==> config.mk <==
export PLATFORM = ihp-sg13g2
export DESIGN_NAME = split_eval_scheduler_flat
export DESIGN_NICKNAME = d
export VERILOG_FILES = /design/src/rtl/split_eval_scheduler_if.sv /design/src/rtl/split_eval_scheduler.sv /design/src/flat_wrapper.sv
export SDC_FILE = /design/constraint.sdc
export NUM_CORES = 1
export LEC_CHECK = 0
export BUFFER_PORTS_ARGS = -buffer_cell sg13g2_buf_2
export CAP_MARGIN = 20
export CORE_MARGIN = 24
export CORE_UTILIZATION = 35
export DETAILED_ROUTE_END_ITERATION = 8
export GPL_TIMING_DRIVEN = 1
export PLACE_DENSITY = 0.64
export SETUP_SLACK_MARGIN = 0.15
export SLEW_MARGIN = 25
export SYNTH_ARGS = -nofsm -noshare
export SYNTH_HDL_FRONTEND = slang
export SYNTH_SLANG_ARGS = --single-unit
==> constraint.sdc <==
create_clock -name clk -period 1.1 [get_ports clk]
set_clock_uncertainty 0.15 [all_clocks]
set_input_delay 0.165 -clock clk [delete_from_list [all_inputs] [get_ports clk]]
set_output_delay 0.165 -clock clk [all_outputs]
set_load 0.1 [all_outputs]
==> src/rtl/split_eval_scheduler_if.sv <==
// ---------------------------------------------------------------------------
// split_eval_scheduler_if
// Bundles the solver control handshake and the shared split-evaluation port
// of split_eval_scheduler.
//   slave  : the scheduler (consumes start/ack, produces request/verdict)
//   master : the solver + checker side driving start/stop_on_fail and eval_ack
// Signals:
//   start, stop_on_fail             solver -> scheduler
//   eval_ack, eval_result           checker -> scheduler
//   eval_req, eval_idx              scheduler -> checker
//   busy, done, all_sat, fail_valid,
//   fail_idx, timeout_err, sat_count scheduler -> solver
// ---------------------------------------------------------------------------
interface split_eval_scheduler_if #(
    parameter int IDX_W = 4
);
    logic             start;
    logic             stop_on_fail;
    logic             eval_ack;
    logic             eval_result;
    logic             eval_req;
    logic [IDX_W-1:0] eval_idx;
    logic             busy;
    logic             done;
    logic             all_sat;
    logic             fail_valid;
    logic [IDX_W-1:0] fail_idx;
    logic             timeout_err;
    logic [IDX_W:0]   sat_count;

    modport slave (
        input  start, stop_on_fail, eval_ack, eval_result,
        output eval_req, eval_idx, busy, done, all_sat,
               fail_valid, fail_idx, timeout_err, sat_count
    );

    modport master (
        output start, stop_on_fail, eval_ack, eval_result,
        input  eval_req, eval_idx, busy, done, all_sat,
               fail_valid, fail_idx, timeout_err, sat_count
    );
endinterface

==> src/rtl/split_eval_scheduler.sv <==
// ---------------------------------------------------------------------------
// split_eval_scheduler
// Walks NUM_SPLITS split-constraint checkers one at a time through a single
// shared evaluation port and reduces their 1-bit results into a sweep verdict.
// Ports:
//   clk    rising-edge clock
//   rst_n  asynchronous active-low reset
//   bus    split_eval_scheduler_if.slave (start/stop_on_fail in, eval
//          request/ack port, done pulse with all_sat / fail_valid / fail_idx /
//          timeout_err / sat_count results). All outputs are registered.
// Parameters:
//   NUM_SPLITS  checkers per sweep (2..256)
//   IDX_W       index width, 2**IDX_W >= NUM_SPLITS
//   TIMEOUT     max cycles eval_req is held waiting for an ack (1..255)
// ---------------------------------------------------------------------------
module split_eval_scheduler #(
    parameter int NUM_SPLITS = 16,
    parameter int IDX_W      = 4,
    parameter int TIMEOUT    = 255
) (
    input  logic                   clk,
    input  logic                   rst_n,
    split_eval_scheduler_if.slave  bus
);
    typedef enum logic [2:0] {IDLE, ISSUE, WAIT, NEXT, FINISH} state_t;

    localparam logic [IDX_W-1:0] LAST_IDX   = IDX_W'(NUM_SPLITS - 1);
    localparam logic [IDX_W:0]   FULL_COUNT = (IDX_W+1)'(NUM_SPLITS);
    // The counter starts at 0 on the first WAIT cycle, so the split times out
    // on the cycle where the count would reach TIMEOUT.
    localparam logic [7:0]       WAIT_LAST  = 8'(TIMEOUT - 1);

    state_t           state_reg;
    logic             stop_reg;
    logic [7:0]       wait_cnt_reg;
    logic             eval_req_reg;
    logic [IDX_W-1:0] eval_idx_reg;
    logic             busy_reg;
    logic             done_reg;
    logic             all_sat_reg;
    logic             fail_valid_reg;
    logic [IDX_W-1:0] fail_idx_reg;
    logic             timeout_err_reg;
    logic [IDX_W:0]   sat_count_reg;

    always_ff @(posedge clk or negedge rst_n) begin
        if (!rst_n) begin
            state_reg       <= IDLE;
            stop_reg        <= 1'b0;
            wait_cnt_reg    <= '0;
            eval_req_reg    <= 1'b0;
            eval_idx_reg    <= '0;
            busy_reg        <= 1'b0;
            done_reg        <= 1'b0;
            all_sat_reg     <= 1'b0;
            fail_valid_reg  <= 1'b0;
            fail_idx_reg    <= '0;
            timeout_err_reg <= 1'b0;
            sat_count_reg   <= '0;
        end else begin
            done_reg <= 1'b0;
            case (state_reg)
                IDLE: begin
                    if (bus.start) begin
                        stop_reg        <= bus.stop_on_fail;
                        all_sat_reg     <= 1'b0;
                        fail_valid_reg  <= 1'b0;
                        fail_idx_reg    <= '0;
                        timeout_err_reg <= 1'b0;
                        sat_count_reg   <= '0;
                        eval_idx_reg    <= '0;
                        busy_reg        <= 1'b1;
                        state_reg       <= ISSUE;
                    end
                end
                ISSUE: begin
                    eval_req_reg <= 1'b1;
                    wait_cnt_reg <= '0;
                    state_reg    <= WAIT;
                end
                WAIT: begin
                    // An ack takes priority over a timeout in the same cycle.
                    if (bus.eval_ack) begin
                        if (bus.eval_result) begin
                            sat_count_reg <= sat_count_reg + 1'b1;
                        end else if (!fail_valid_reg) begin
                            fail_valid_reg <= 1'b1;
                            fail_idx_reg   <= eval_idx_reg;
                        end
                        eval_req_reg <= 1'b0;
                        state_reg    <= NEXT;
                    end else if (wait_cnt_reg == WAIT_LAST) begin
                        timeout_err_reg <= 1'b1;
                        if (!fail_valid_reg) begin
                            fail_valid_reg <= 1'b1;
                            fail_idx_reg   <= eval_idx_reg;
                        end
                        eval_req_reg <= 1'b0;
                        state_reg    <= NEXT;
                    end else begin
                        wait_cnt_reg <= wait_cnt_reg + 1'b1;
                    end
                end
                NEXT: begin
                    if (eval_idx_reg == LAST_IDX || (stop_reg && fail_valid_reg)) begin
                        state_reg <= FINISH;
                    end else begin
                        eval_idx_reg <= eval_idx_reg + 1'b1;
                        state_reg    <= ISSUE;
                    end
                end
                FINISH: begin
                    done_reg    <= 1'b1;
                    busy_reg    <= 1'b0;
                    all_sat_reg <= (sat_count_reg == FULL_COUNT) && !fail_valid_reg;
                    state_reg   <= IDLE;
                end
                default: state_reg <= IDLE;
            endcase
        end
    end

    assign bus.eval_req    = eval_req_reg;
    assign bus.eval_idx    = eval_idx_reg;
    assign bus.busy        = busy_reg;
    assign bus.done        = done_reg;
    assign bus.all_sat     = all_sat_reg;
    assign bus.fail_valid  = fail_valid_reg;
    assign bus.fail_idx    = fail_idx_reg;
    assign bus.timeout_err = timeout_err_reg;
    assign bus.sat_count   = sat_count_reg;
endmodule

==> src/flat_wrapper.sv <==
// flat-port wrapper written by rule: the top's interface ports become plain ports
module split_eval_scheduler_flat 
#(
    parameter int NUM_SPLITS = 16,
    parameter int IDX_W      = 4,
    parameter int TIMEOUT    = 255
)
  (clk, rst_n, bus_start, bus_stop_on_fail, bus_eval_ack, bus_eval_result, bus_eval_req, bus_eval_idx, bus_busy, bus_done, bus_all_sat, bus_fail_valid, bus_fail_idx, bus_timeout_err, bus_sat_count);
  split_eval_scheduler_if #(.IDX_W(IDX_W)) bus_i ();
  input  logic clk;
  input  logic rst_n;
  input wire logic [$bits(bus_i.start)-1:0] bus_start;
  input wire logic [$bits(bus_i.stop_on_fail)-1:0] bus_stop_on_fail;
  input wire logic [$bits(bus_i.eval_ack)-1:0] bus_eval_ack;
  input wire logic [$bits(bus_i.eval_result)-1:0] bus_eval_result;
  output wire logic [$bits(bus_i.eval_req)-1:0] bus_eval_req;
  output wire logic [$bits(bus_i.eval_idx)-1:0] bus_eval_idx;
  output wire logic [$bits(bus_i.busy)-1:0] bus_busy;
  output wire logic [$bits(bus_i.done)-1:0] bus_done;
  output wire logic [$bits(bus_i.all_sat)-1:0] bus_all_sat;
  output wire logic [$bits(bus_i.fail_valid)-1:0] bus_fail_valid;
  output wire logic [$bits(bus_i.fail_idx)-1:0] bus_fail_idx;
  output wire logic [$bits(bus_i.timeout_err)-1:0] bus_timeout_err;
  output wire logic [$bits(bus_i.sat_count)-1:0] bus_sat_count;
  assign bus_i.start = bus_start;
  assign bus_i.stop_on_fail = bus_stop_on_fail;
  assign bus_i.eval_ack = bus_eval_ack;
  assign bus_i.eval_result = bus_eval_result;
  assign bus_eval_req = bus_i.eval_req;
  assign bus_eval_idx = bus_i.eval_idx;
  assign bus_busy = bus_i.busy;
  assign bus_done = bus_i.done;
  assign bus_all_sat = bus_i.all_sat;
  assign bus_fail_valid = bus_i.fail_valid;
  assign bus_fail_idx = bus_i.fail_idx;
  assign bus_timeout_err = bus_i.timeout_err;
  assign bus_sat_count = bus_i.sat_count;
  split_eval_scheduler #(.NUM_SPLITS(NUM_SPLITS), .IDX_W(IDX_W), .TIMEOUT(TIMEOUT)) u_core (.clk(clk), .rst_n(rst_n), .bus(bus_i));
endmodule
**Yosys cells after proc, flatten, opt, wreduce, memory -nomap -nowiden**

Cells that the tools add are included.

- Output and inout port bits: 19
- Register bits: 31
- Logic and storage cells: 83
- Bits of input ports: 6

- Reductions and logical operators: 18
- Equal/unequal tests: 16
- Muxes and demuxes: 34
- Add/sub/neg operators: 3

Operators by type and width:

| cell | number |
|---|---|
| $mux 4 | 6 |
| $mux 8 | 2 |
| $pmux 4 s2 | 2 |
| $pmux 8 s2 | 1 |
| $mux 5 | 3 |
| $mux 3 | 4 |
| $ne 2x2->1 const B | 6 |
| $pmux 3 s4 | 1 |
| $reduce_and 4->1 | 3 |
| $pmux 1 s2 | 5 |
| $pmux 5 s2 | 1 |
| $mux 1 | 9 |
| $add 8x1->8 const B | 1 |
| $eq 8x8->1 const B | 1 |
| $reduce_and 2->1 | 4 |
| $reduce_bool 2->1 | 4 |
| $eq 3x2->1 const B | 2 |
| $reduce_and 3->1 | 2 |
| $add 5x1->5 const B | 1 |
| $eq 5x5->1 const B | 1 |
| $add 4x1->4 const B | 1 |
| $eq 4x4->1 const B | 1 |
| $eq 3x1->1 const B | 1 |
| $eq 3x3->1 const B | 1 |
| 7 further kinds | 8 |

**Longest topological paths before layout**

Gate-level depths: netlist of run 1.

- Word-level depth: 4
- Gate-level depth with buffers: 7
- Mapped depth without buffers: 5

**Least setup slack after synthesis of run 1**

Ideal clock, no wire load.

- Path kind: flip-flop to flip-flop
- From: reg u_core.eval_idx_reg[1], in the netlist u_core.bus.eval_idx[1]
- To: reg u_core.eval_idx_reg[0], in the netlist u_core.bus.eval_idx[0]
- Arrival time: 1.067 ns
- Stages on the path, launching flop included: 6
- Slack: -0.256 ns
- Required time: 0.811 ns
- Library setup time: 0.139 ns
- Cells stage by stage: dfrbpq_1 -> nand4_1 -> nand4_1 -> nand2b_1 -> or2_1 -> o21ai_1

- Word-level cells in the longest chain between the ends: 4

RTL lines:

| what | RTL line | source |
|---|---|---|
| start, declared | split_eval_scheduler.sv:37 | `logic [IDX_W-1:0] eval_idx_reg;` |
| start signal, assigned | split_eval_scheduler.sv:108 | `eval_idx_reg <= eval_idx_reg + 1'b1;` |
| $eq 4x4->1 | split_eval_scheduler.sv:105 | `if (eval_idx_reg == LAST_IDX \|\| (stop_reg && fail_valid_reg)) begin` |
| $logic_or 1x1->1 | split_eval_scheduler.sv:105 |  |
| $ne 2x2->1 (no source line) | -- |  |
| $reduce_and 3->1 (no source line) | -- |  |

Every way passes these cells.
A chain may end at the register's enable or synchronous reset.

**Worst setup path in the final report of run 1**

- From: reg u_core.state_reg[1]
- To: reg u_core.sat_count_reg[4], in the netlist u_core.bus.sat_count[4]

- Word-level cells in the longest chain between the ends: 3

RTL lines:

| what | RTL line | source |
|---|---|---|
| start, declared | split_eval_scheduler.sv:33 | `state_t state_reg;` |
| start signal, assigned | split_eval_scheduler.sv:48 | `state_reg <= IDLE;` |
| start signal, assigned | split_eval_scheduler.sv:73 | `state_reg <= ISSUE;` |
| start signal, assigned | split_eval_scheduler.sv:79 | `state_reg <= WAIT;` |
| $eq 3x2->1 / $logic_not 3->1 (equally long branches) | split_eval_scheduler.sv:62 | `case (state_reg)` |
| $ne 2x2->1 (no source line) / $reduce_bool 2->1 (equally long branches) | -- |  |
| $reduce_and 4->1 (no source line) | -- |  |
| end signal, assigned | split_eval_scheduler.sv:85 | `sat_count_reg <= sat_count_reg + 1'b1;` |
| end, declared | split_eval_scheduler.sv:44 | `logic [IDX_W:0] sat_count_reg;` |

Parallel ways exist; a longest one is shown, timed or not.

==> results of run 1 <==
## cell type report
class	instances	area, um^2
Clock buffer	15	174.2
Clock inverter	1	5.443
Fill cell	431	3404
Inverter	15	88.91
Multi-Input combinational cell	121	1330
Sequential cell	31	1542
Timing Repair Buffer	103	1259
## layer usage
metal | track usage | wire, um
Metal4 | 0.0004789 | 179
Metal5 | 0 | 0
Metal3 | 0.06754 | 2633
Metal2 | 0.1298 | 3821
## worst max-delay path: cells and delay by family (launching register included)
family	cells	cell delay (ns)
AND/OR/NAND/NOR	3	0.34
flip-flops	1	0.21
buffers and inverters	2	0.15
XOR/XNOR	1	0.14
AO/OA/AOI/OAI	1	0.13
## report_power, final
group	total, mW	switching [mW]	internal [mW]
sequential	2.16	0.194	1.97
clock	0.668	0.305	0.363
combinational	2.74	1.50	1.24
total	5.57	2.00	3.57
## cells in the final DEF, fill, tap and decap left out, types with 3 or more instances in the layout
master,n
buf_8,21
nor2_2,3
dfrbpq_2,13
xnor2_1,8
nor2_1,17
inv_1,14
buf_4,10
a21oi_2,4
buf_16,3
dfrbpq_1,18
or2_1,6
o21ai_1,8
a21o_1,4
a21oi_1,7
and2_1,3
nor3_1,3
buf_2,16
nand4_1,5
nand2_1,9
nor3_2,13
nand2b_1,4
nand3_1,10
buf_1,66
## stage by stage
step / instances / setup slack (ns) / TNS [ns] / hold slack, ns / total power, mW
global route: 286 / -0.2106 / -2.585 / 0.006000 / 5.869
finish: 286 / -0.1467 / -1.243 / 0.02836 / 5.571
detailed placement: 238 / -0.1637 / -0.9722 / 0.1320 / 4.061
global placement: 238 / -0.08281 / -0.3605 / 0.1246 / 4.039
CTS: 277 / -0.08036 / -0.5337 / 0.02229 / 5.159
floorplan: 171 / -0.07688 / -0.3916 / 0.1120 / 3.518
## kinds of logic after synthesis
group	after synthesis	share of synthesized area
xor gates and xnor gates	10	0.05118
DFF	31	0.5355
AOI/OAI and AO/OA	25	0.09021
muxes	3	0.01919
buffers and inverters	19	0.04351
and+or+nand+nor	83	0.2604
## worst max path at each step
stage,end,slack [ns],cells after the start
final,u_core.bus.sat_count[4],-0.15,7
after global routing,u_core.bus.sat_count[4],-0.21,7
after CTS,u_core.bus.fail_idx[2],-0.08,6
after detailed placement,u_core.bus.fail_idx[2],-0.16,5
after global placement,u_core.bus.fail_idx[1],-0.08,5
after floorplan,u_core.bus.fail_idx[0],-0.08,6
## what timing repair did
action,4_1_cts,5_1_grt
resized for setup,44,36
hold buffers,2,0
gates cloned,0,0
setup buffers,21,9
hold endpoints to repair,2,0
pin swaps,23,12
setup endpoints to repair,45,48
==> out/summary.txt, run 1 <==
Startpoint Class - flip-flop
RSZ-0062 raised after global routing - true
Rows - 23
max FFs per register - 8
FF+latch count, synth - 31
min cycle time layout - 1.247 ns
Die W - 138.0 um
most frequent CP cell - buf_8
clk slew on worst S/H paths - 0.04 ns
Starting Density - 0.3634
setup ws final - -0.1467 ns
Netlist cell types - 26
CTS Sinks - 31
commonest register cell after synthesis - dfrbpq_1
via count - 1584
register area share after synthesis - 0.5355
leading area contributor after synthesis - dfrbpq_1
area share of the largest cell type after synthesis - 0.5355
violated checks - negative setup slack
full die area - 19050 um^2
# DRC - 0
PD cells - 1266 nW/um^2
CP Data Arrival Time - 1.20 ns
period utilization - 1.133
worst r2r src - u_core.state_reg[1]
Overflow after GRT - 0
synthesized area - 2836 um^2
dpl cell area - 3440 um^2
leakage power - 246.1 nW
Critical Path Max Stage Delay - 0.21 ns
worst setup path startpoint - u_core.state_reg[1]
max_slew headroom - 0.9192
largest cells by area after synthesis - dfrbpq_1 (54%), nor2_1 (5.1%), nor3_1 (4.5%)
number of warning messages in the yosys log - 1
CTS Buffer Depth - 2
Core Box Area - 7804 um^2
Critical Path RT - 1.06 ns
HPWL after DPL - 4360 um
Final Util - 0.5638
Final Hold Fails - 0
Port Buffer Count - 24
Worst Tran Pin Value - 0.2026 ns
critical path class - flip-flop to flip-flop
drt total wl - 6634 um
clk root buf - buf_4
routability cong. - 0.4753
Nets - 287
max cap viols - 0
worst hold path class - input pin to async pin
final setup fails - 25
Post-DRT Antenna Nets - 0
via density per instance - 5.538
first-pass GRT wire length - 10020 um
R2R Setup Slk - -0.15 ns
Max VDD drop - 19.65 mV
clock latency on the worst-skew pair - 0.23 ns
critical path peak fanout - 5
Avg Inst Size Synth - 16.58 um^2
CTS H-tree lvls - 3
drt pass-1 iters - 4
slowest CP cell - dfrbpq_2
Tap Cells - 0
CTS tree - done
initial drt markers - 136
status - complete, but fails checks
I/O pin total - 25
Die Y - 138.0 um
GRT Total Usage - 0.04755
largest net degree at the start of global routing - 9
ordered list of cells on the worst path - buf_8 > buf_8 > nand2b_1 > a21oi_2 > nand4_1 > xor2_1 > nor2_1
Post-Syn Instances - 171
Crit. End Element - flip-flop
WL per Instance - 23.20 um
Num CTS Buffers - 9
design area - 4400 um^2
# diodes - 0
Area Growth Syn to Fin - 55.15%
reg2reg path depth - 7
share of layout cells above drive strength 1 - 0.3287
maximum clock rate - 802.1 MHz
worst flop-to-flop path endpoint - u_core.bus.sat_count[4]
Slew Limit Fails - 0
most numerous cell in the Yosys netlist - dfrbpq_1
initial antenna violation count - 0
number of max-fanout violations in the final report - 0
Mapped Nets - 177
Synth top cells by count - dfrbpq_1 (31), nor2_1 (20), inv_1 (15)
vias in the first global route - 1595
Note: power is estimated with default switching activity, not from simulation.
==> run 2, diff against run 1 <==
Settings changed: BUFFER_PORTS_ARGS -buffer_cell sg13g2_buf_2 to -buffer_cell sg13g2_buf_4, CTS_BUF_LIST set to sg13g2_buf_8.
==> out/summary.txt, run 2 (synthesized netlist as in run 1, its figures left out) <==
# DRC - 0
Slew Limit Fails - 0
Metal2 WL - 3022 um
CTS Buffer Depth - 2
routability cong. - 0.4777
CP Data Arrival Time - 1.07 ns
clk root buf - buf_8
setup ws final - -0.06991 ns
clk slew on worst S/H paths - 0.03 ns
max cap viols - 0
first-pass GRT wire length - 8920 um
Nets - 264
critical path class - flip-flop to flip-flop
Critical Path RT - 1.00 ns
via density per instance - 5.335
Area Growth Syn to Fin - 41.78%
CTS H-tree lvls - 3
filler instances - 479
drt total wl - 5481 um
max FFs per register - 8
initial drt markers - 120
status - complete, but fails checks
Die W - 138.0 um
number of max-fanout violations in the final report - 0
CTS Sinks - 31
Overflow after GRT - 0
Num CTS Buffers - 9
GRT Total Usage - 0.04220
Max VDD drop - 11.07 mV
Crit. End Element - flip-flop
Startpoint Class - flip-flop
vias in the first global route - 1469
clock latency on the worst-skew pair - 0.17 ns
max_slew headroom - 0.9097
drt pass-1 iters - 4
Die Y - 138.0 um
pre-CTS setup slack - -0.1181 ns
full die area - 19050 um^2
worst hold path class - input pin to flip-flop
HPWL after DPL - 4177 um
Final Hold Fails - 0
Metal4 wire len - 119 um
Worst Tran Pin Value - 0.2265 ns
Port Buffer Count - 24
critical path peak fanout - 4
Rows - 23
dpl cell area - 3545 um^2
min cycle time layout - 1.170 ns
PD cells - 1328 nW/um^2
max layer used - Metal4
violated checks - negative setup slack
Tap Cells - 0
period utilization - 1.064
RSZ-0062 raised after global routing - true
# diodes - 0
initial antenna violation count - 0
leakage power - 256.3 nW
Post-DRT Antenna Nets - 0
WL per Instance - 20.84 um
Core Box Area - 7804 um^2
commonest non-fill, non-tap cell in the layout - buf_1
share of layout cells above drive strength 1 - 0.3194
final setup fails - 19
largest net degree at the start of global routing - 9
commonest non-fill, non-tap cells in the layout - buf_1 (43), buf_4 (25), inv_1 (21)
design area - 4021 um^2
Fin Hold WS - 0.04717 ns
I/O pin total - 25
maximum clock rate - 854.8 MHz
via count - 1403
Metal3 Wirelength - 2339 um
CTS tree - done
Power, Total - 5.341 mW
Starting Density - 0.3634
run 2: metal layers:
layer	vias to the layer above	track usage
Metal5	-	0
Metal3	25	0.06334
Metal4	0	0
Metal2	594	0.1111
Metal1	784	-
run 2: cell type report:
type	instances	area [um^2]	area share
clock buffer	9	212.3	0.05280
clock inverter	7	38.10	0.009477
timing repair buffer	80	841.9	0.2094
sequential	31	1540	0.3831
inverter	15	83.46	0.02076
multi-input combinational	121	1305	0.3245
run 2: worst paths after layout:
check	startpoint	end	slack, ns	cells after the start
setup / recovery	u_core.wait_cnt_reg[4]	u_core.bus.fail_idx[1]	-0.07	5
hold / removal	bus_stop_on_fail	u_core.stop_reg	0.05	2
setup reg to reg	u_core.wait_cnt_reg[4]	u_core.bus.fail_idx[1]	-0.07	5
hold reg to reg	u_core.bus.busy	u_core.bus.busy	0.13	2
max in group asynchronous	rst_n	u_core.bus.eval_idx[0]	0.44	2
min in group asynchronous	rst_n	u_core.state_reg[2]	0.06	1
run 2: power breakdown:
group / switching (mW) / total (mW) / internal [mW]
registers: 0.175 / 2.15 / 1.97
clock network: 0.331 / 0.949 / 0.618
logic: 1.37 / 2.24 / 0.878
total: 1.87 / 5.34 / 3.47
run 2: through the flow:
step | std cells | TNS (ns) | utilization
after CTS | 256 | -0.5183 | 0.5038
after floorplan | 171 | -0.3916 | -
after global placement | 232 | -0.3878 | 0.4543
final | 263 | -0.5934 | 0.5152
after detailed placement | 232 | -0.6825 | 0.4543
after global routing | 263 | -2.195 | 0.5152
run 2: what timing repair did:
action / CTS / global route
pin swaps: 18 / 9
setup endpoints to repair: 27 / 28
setup buffers: 8 / 7
gates cloned: 0 / 0
hold buffers: 0 / 0
resized for setup: 14 / 7
run 2: worst max-delay path, stage by stage (launching register included):
cell and delay, ns:
dfrbpq_1 0.18, and4_2 0.19, nand4_1 0.15, a21o_2 0.21
nor3_2 0.09, a21o_1 0.09
==> run 3, diff against run 2 <==
--- a/config.mk
+++ b/config.mk
@@ -13,4 +13,5 @@
 export DETAILED_ROUTE_END_ITERATION = 8
 export GPL_TIMING_DRIVEN = 1
+export HOLD_SLACK_MARGIN = 0.03
 export PLACE_DENSITY = 0.64
 export SETUP_SLACK_MARGIN = 0.15
--- a/constraint.sdc
+++ b/constraint.sdc
@@ -3,3 +3,3 @@
 set_input_delay 0.165 -clock clk [delete_from_list [all_inputs] [get_ports clk]]
 set_output_delay 0.165 -clock clk [all_outputs]
-set_load 0.1 [all_outputs]
+set_load 0.01 [all_outputs]
==> out/summary.txt, run 3 (synthesized netlist as in run 1, its figures left out) <==
Worst Tran Pin Value - 0.1852 ns
WL per Instance - 21.75 um
violated checks - negative setup slack
maximum clock rate - 852.1 MHz
non-filler instance count after layout - 265
commonest non-fill, non-tap cell in the layout - buf_1
Area Growth Syn to Fin - 44.91%
worst hold path class - input pin to async pin
initial antenna violation count - 0
clk root buf - buf_8
dpl cell area - 3587 um^2
HPWL after DPL - 4289 um
final setup fails - 20
Core Box Area - 7804 um^2
Critical Path Max Stage Delay - 0.18 ns
Crit. End Element - flip-flop
Startpoint Class - flip-flop
critical path class - flip-flop to flip-flop
clock latency on the worst-skew pair - 0.17 ns
Num CTS Buffers - 9
Rows - 23
# DRC - 0
# diodes - 0
Die W - 138.0 um
largest net degree at the start of global routing - 9
slowest CP cell - dfrbpq_2
Overflow after GRT - 0
setup ws final - -0.07351 ns
design area - 4110 um^2
Slew Limit Fails - 0
Starting Density - 0.3634
CP Data Arrival Time - 1.08 ns
drt pass-1 iters - 4
max cap viols - 0
Port Buffer Count - 24
GRT Total Usage - 0.04162
ordered list of cells on the worst path - and4_2 > nand4_1 > nand3_1 > nand3_1 > buf_4 > a21o_1
leakage power - 258.5 nW
via density per instance - 5.438
min cycle time layout - 1.174 ns
number of max-fanout violations in the final report - 0
CTS Sinks - 31
initial drt markers - 62
vias in the first global route - 1459
most frequent CP cell - nand3_1
Tap Cells - 0
full die area - 19050 um^2
CTS tree - done
filler instances - 446
pre-CTS setup slack - -0.09012 ns
placed instance count - 241
first-pass GRT wire length - 8892 um
Power, Total - 4.909 mW
Final Hold Fails - 0
CTS Buffer Depth - 2
Post-DRT Antenna Nets - 0
PD cells - 1195 nW/um^2
routability cong. - 0.4716
Max VDD drop - 35.83 mV
status - complete, but fails checks
Critical Path RT - 1.00 ns
commonest non-fill, non-tap cells in the layout - buf_1 (37), dfrbpq_1 (27), buf_4 (26)
clk slew on worst S/H paths - 0.03 ns
RSZ-0062 raised after global routing - true
hold_buf cts - 0
period utilization - 1.067
I/O pin total - 25
Final Util - 0.5266
critical path peak fanout - 4
Nets - 268
drt total wl - 5764 um
share of layout cells above drive strength 1 - 0.3321
max FFs per register - 8
CTS H-tree lvls - 3
via count - 1441
Die Y - 138.0 um
max_slew headroom - 0.9261
==> run 3: cell count changes in the layout (fill, tap and decap cells not counted), moves of 3 or more <==
cell      before  now
dfrbpq_1      19   27
dfrbpq_2      12    4
buf_1         43   37
buf_2          8   14
a21oi_1        8    5
a21oi_2        3    6
buf_8         13   16
inv_1         21   18
==> run 3: final timing paths <==
check                      slack [ns]  cells after the start              startpoint                      to
min                              0.05                      1                   rst_n  u_core.bus.eval_idx[0]
max reg2reg                     -0.07                      6  u_core.wait_cnt_reg[1]  u_core.bus.fail_idx[3]
max                             -0.07                      6  u_core.wait_cnt_reg[1]  u_core.bus.fail_idx[3]
max in group asynchronous        0.50                      2                   rst_n  u_core.wait_cnt_reg[6]
min in group clk                 0.05                      2        bus_stop_on_fail         u_core.stop_reg
min reg2reg                      0.14                      2         u_core.bus.busy         u_core.bus.busy
==> run 3: what timing repair did <==
action,CTS,global route
resized for setup,16,20
endpoints found under the setup margin,26,31
endpoints found under the hold margin,0,0
pin swaps,11,13
setup buffers,6,4
==> run 3: area by class of cell <==
type	instances	area, um^2	area share
sequential	31	1526	0.3713
multi-input combinational	121	1317	0.3205
timing repair buffer	84	938.0	0.2283
clock buffer	9	212.3	0.05166
inverter	15	88.91	0.02163
clock inverter	5	27.22	0.006623
==> run 3: where the power goes <==
part / switching (mW) / total (mW) / internal, mW
combinational: 0.896 / 1.86 / 0.961
sequential: 0.161 / 2.11 / 1.95
clock: 0.325 / 0.938 / 0.612
==> run 3: worst max-delay path, delay by kind of cell (launching register included) <==
kind / cells / cell delay (ns)
and+or+nand+nor: 4 / 0.52
DFF: 1 / 0.18
AOI/OAI and AO/OA: 1 / 0.11
buffers and inverters: 1 / 0.10
==> run 3: metal layers <==
layer   GRT usage  wire [um]  up-vias
Metal1          -          -      793
Metal5          0          0        -
Metal4  0.0002395         89        0
Metal2     0.1085       3279      627
Metal3    0.06316       2395       21
==> run 3: metrics by stage <==
stage	TNS [ns]	hold slack, ns
after global placement	-0.3123	0.1287
after global routing	-2.434	0.03258
final	-0.6439	0.04872
after CTS	-0.6201	0.04254
after floorplan	-0.2773	0.1120
after detailed placement	-0.4797	0.1353
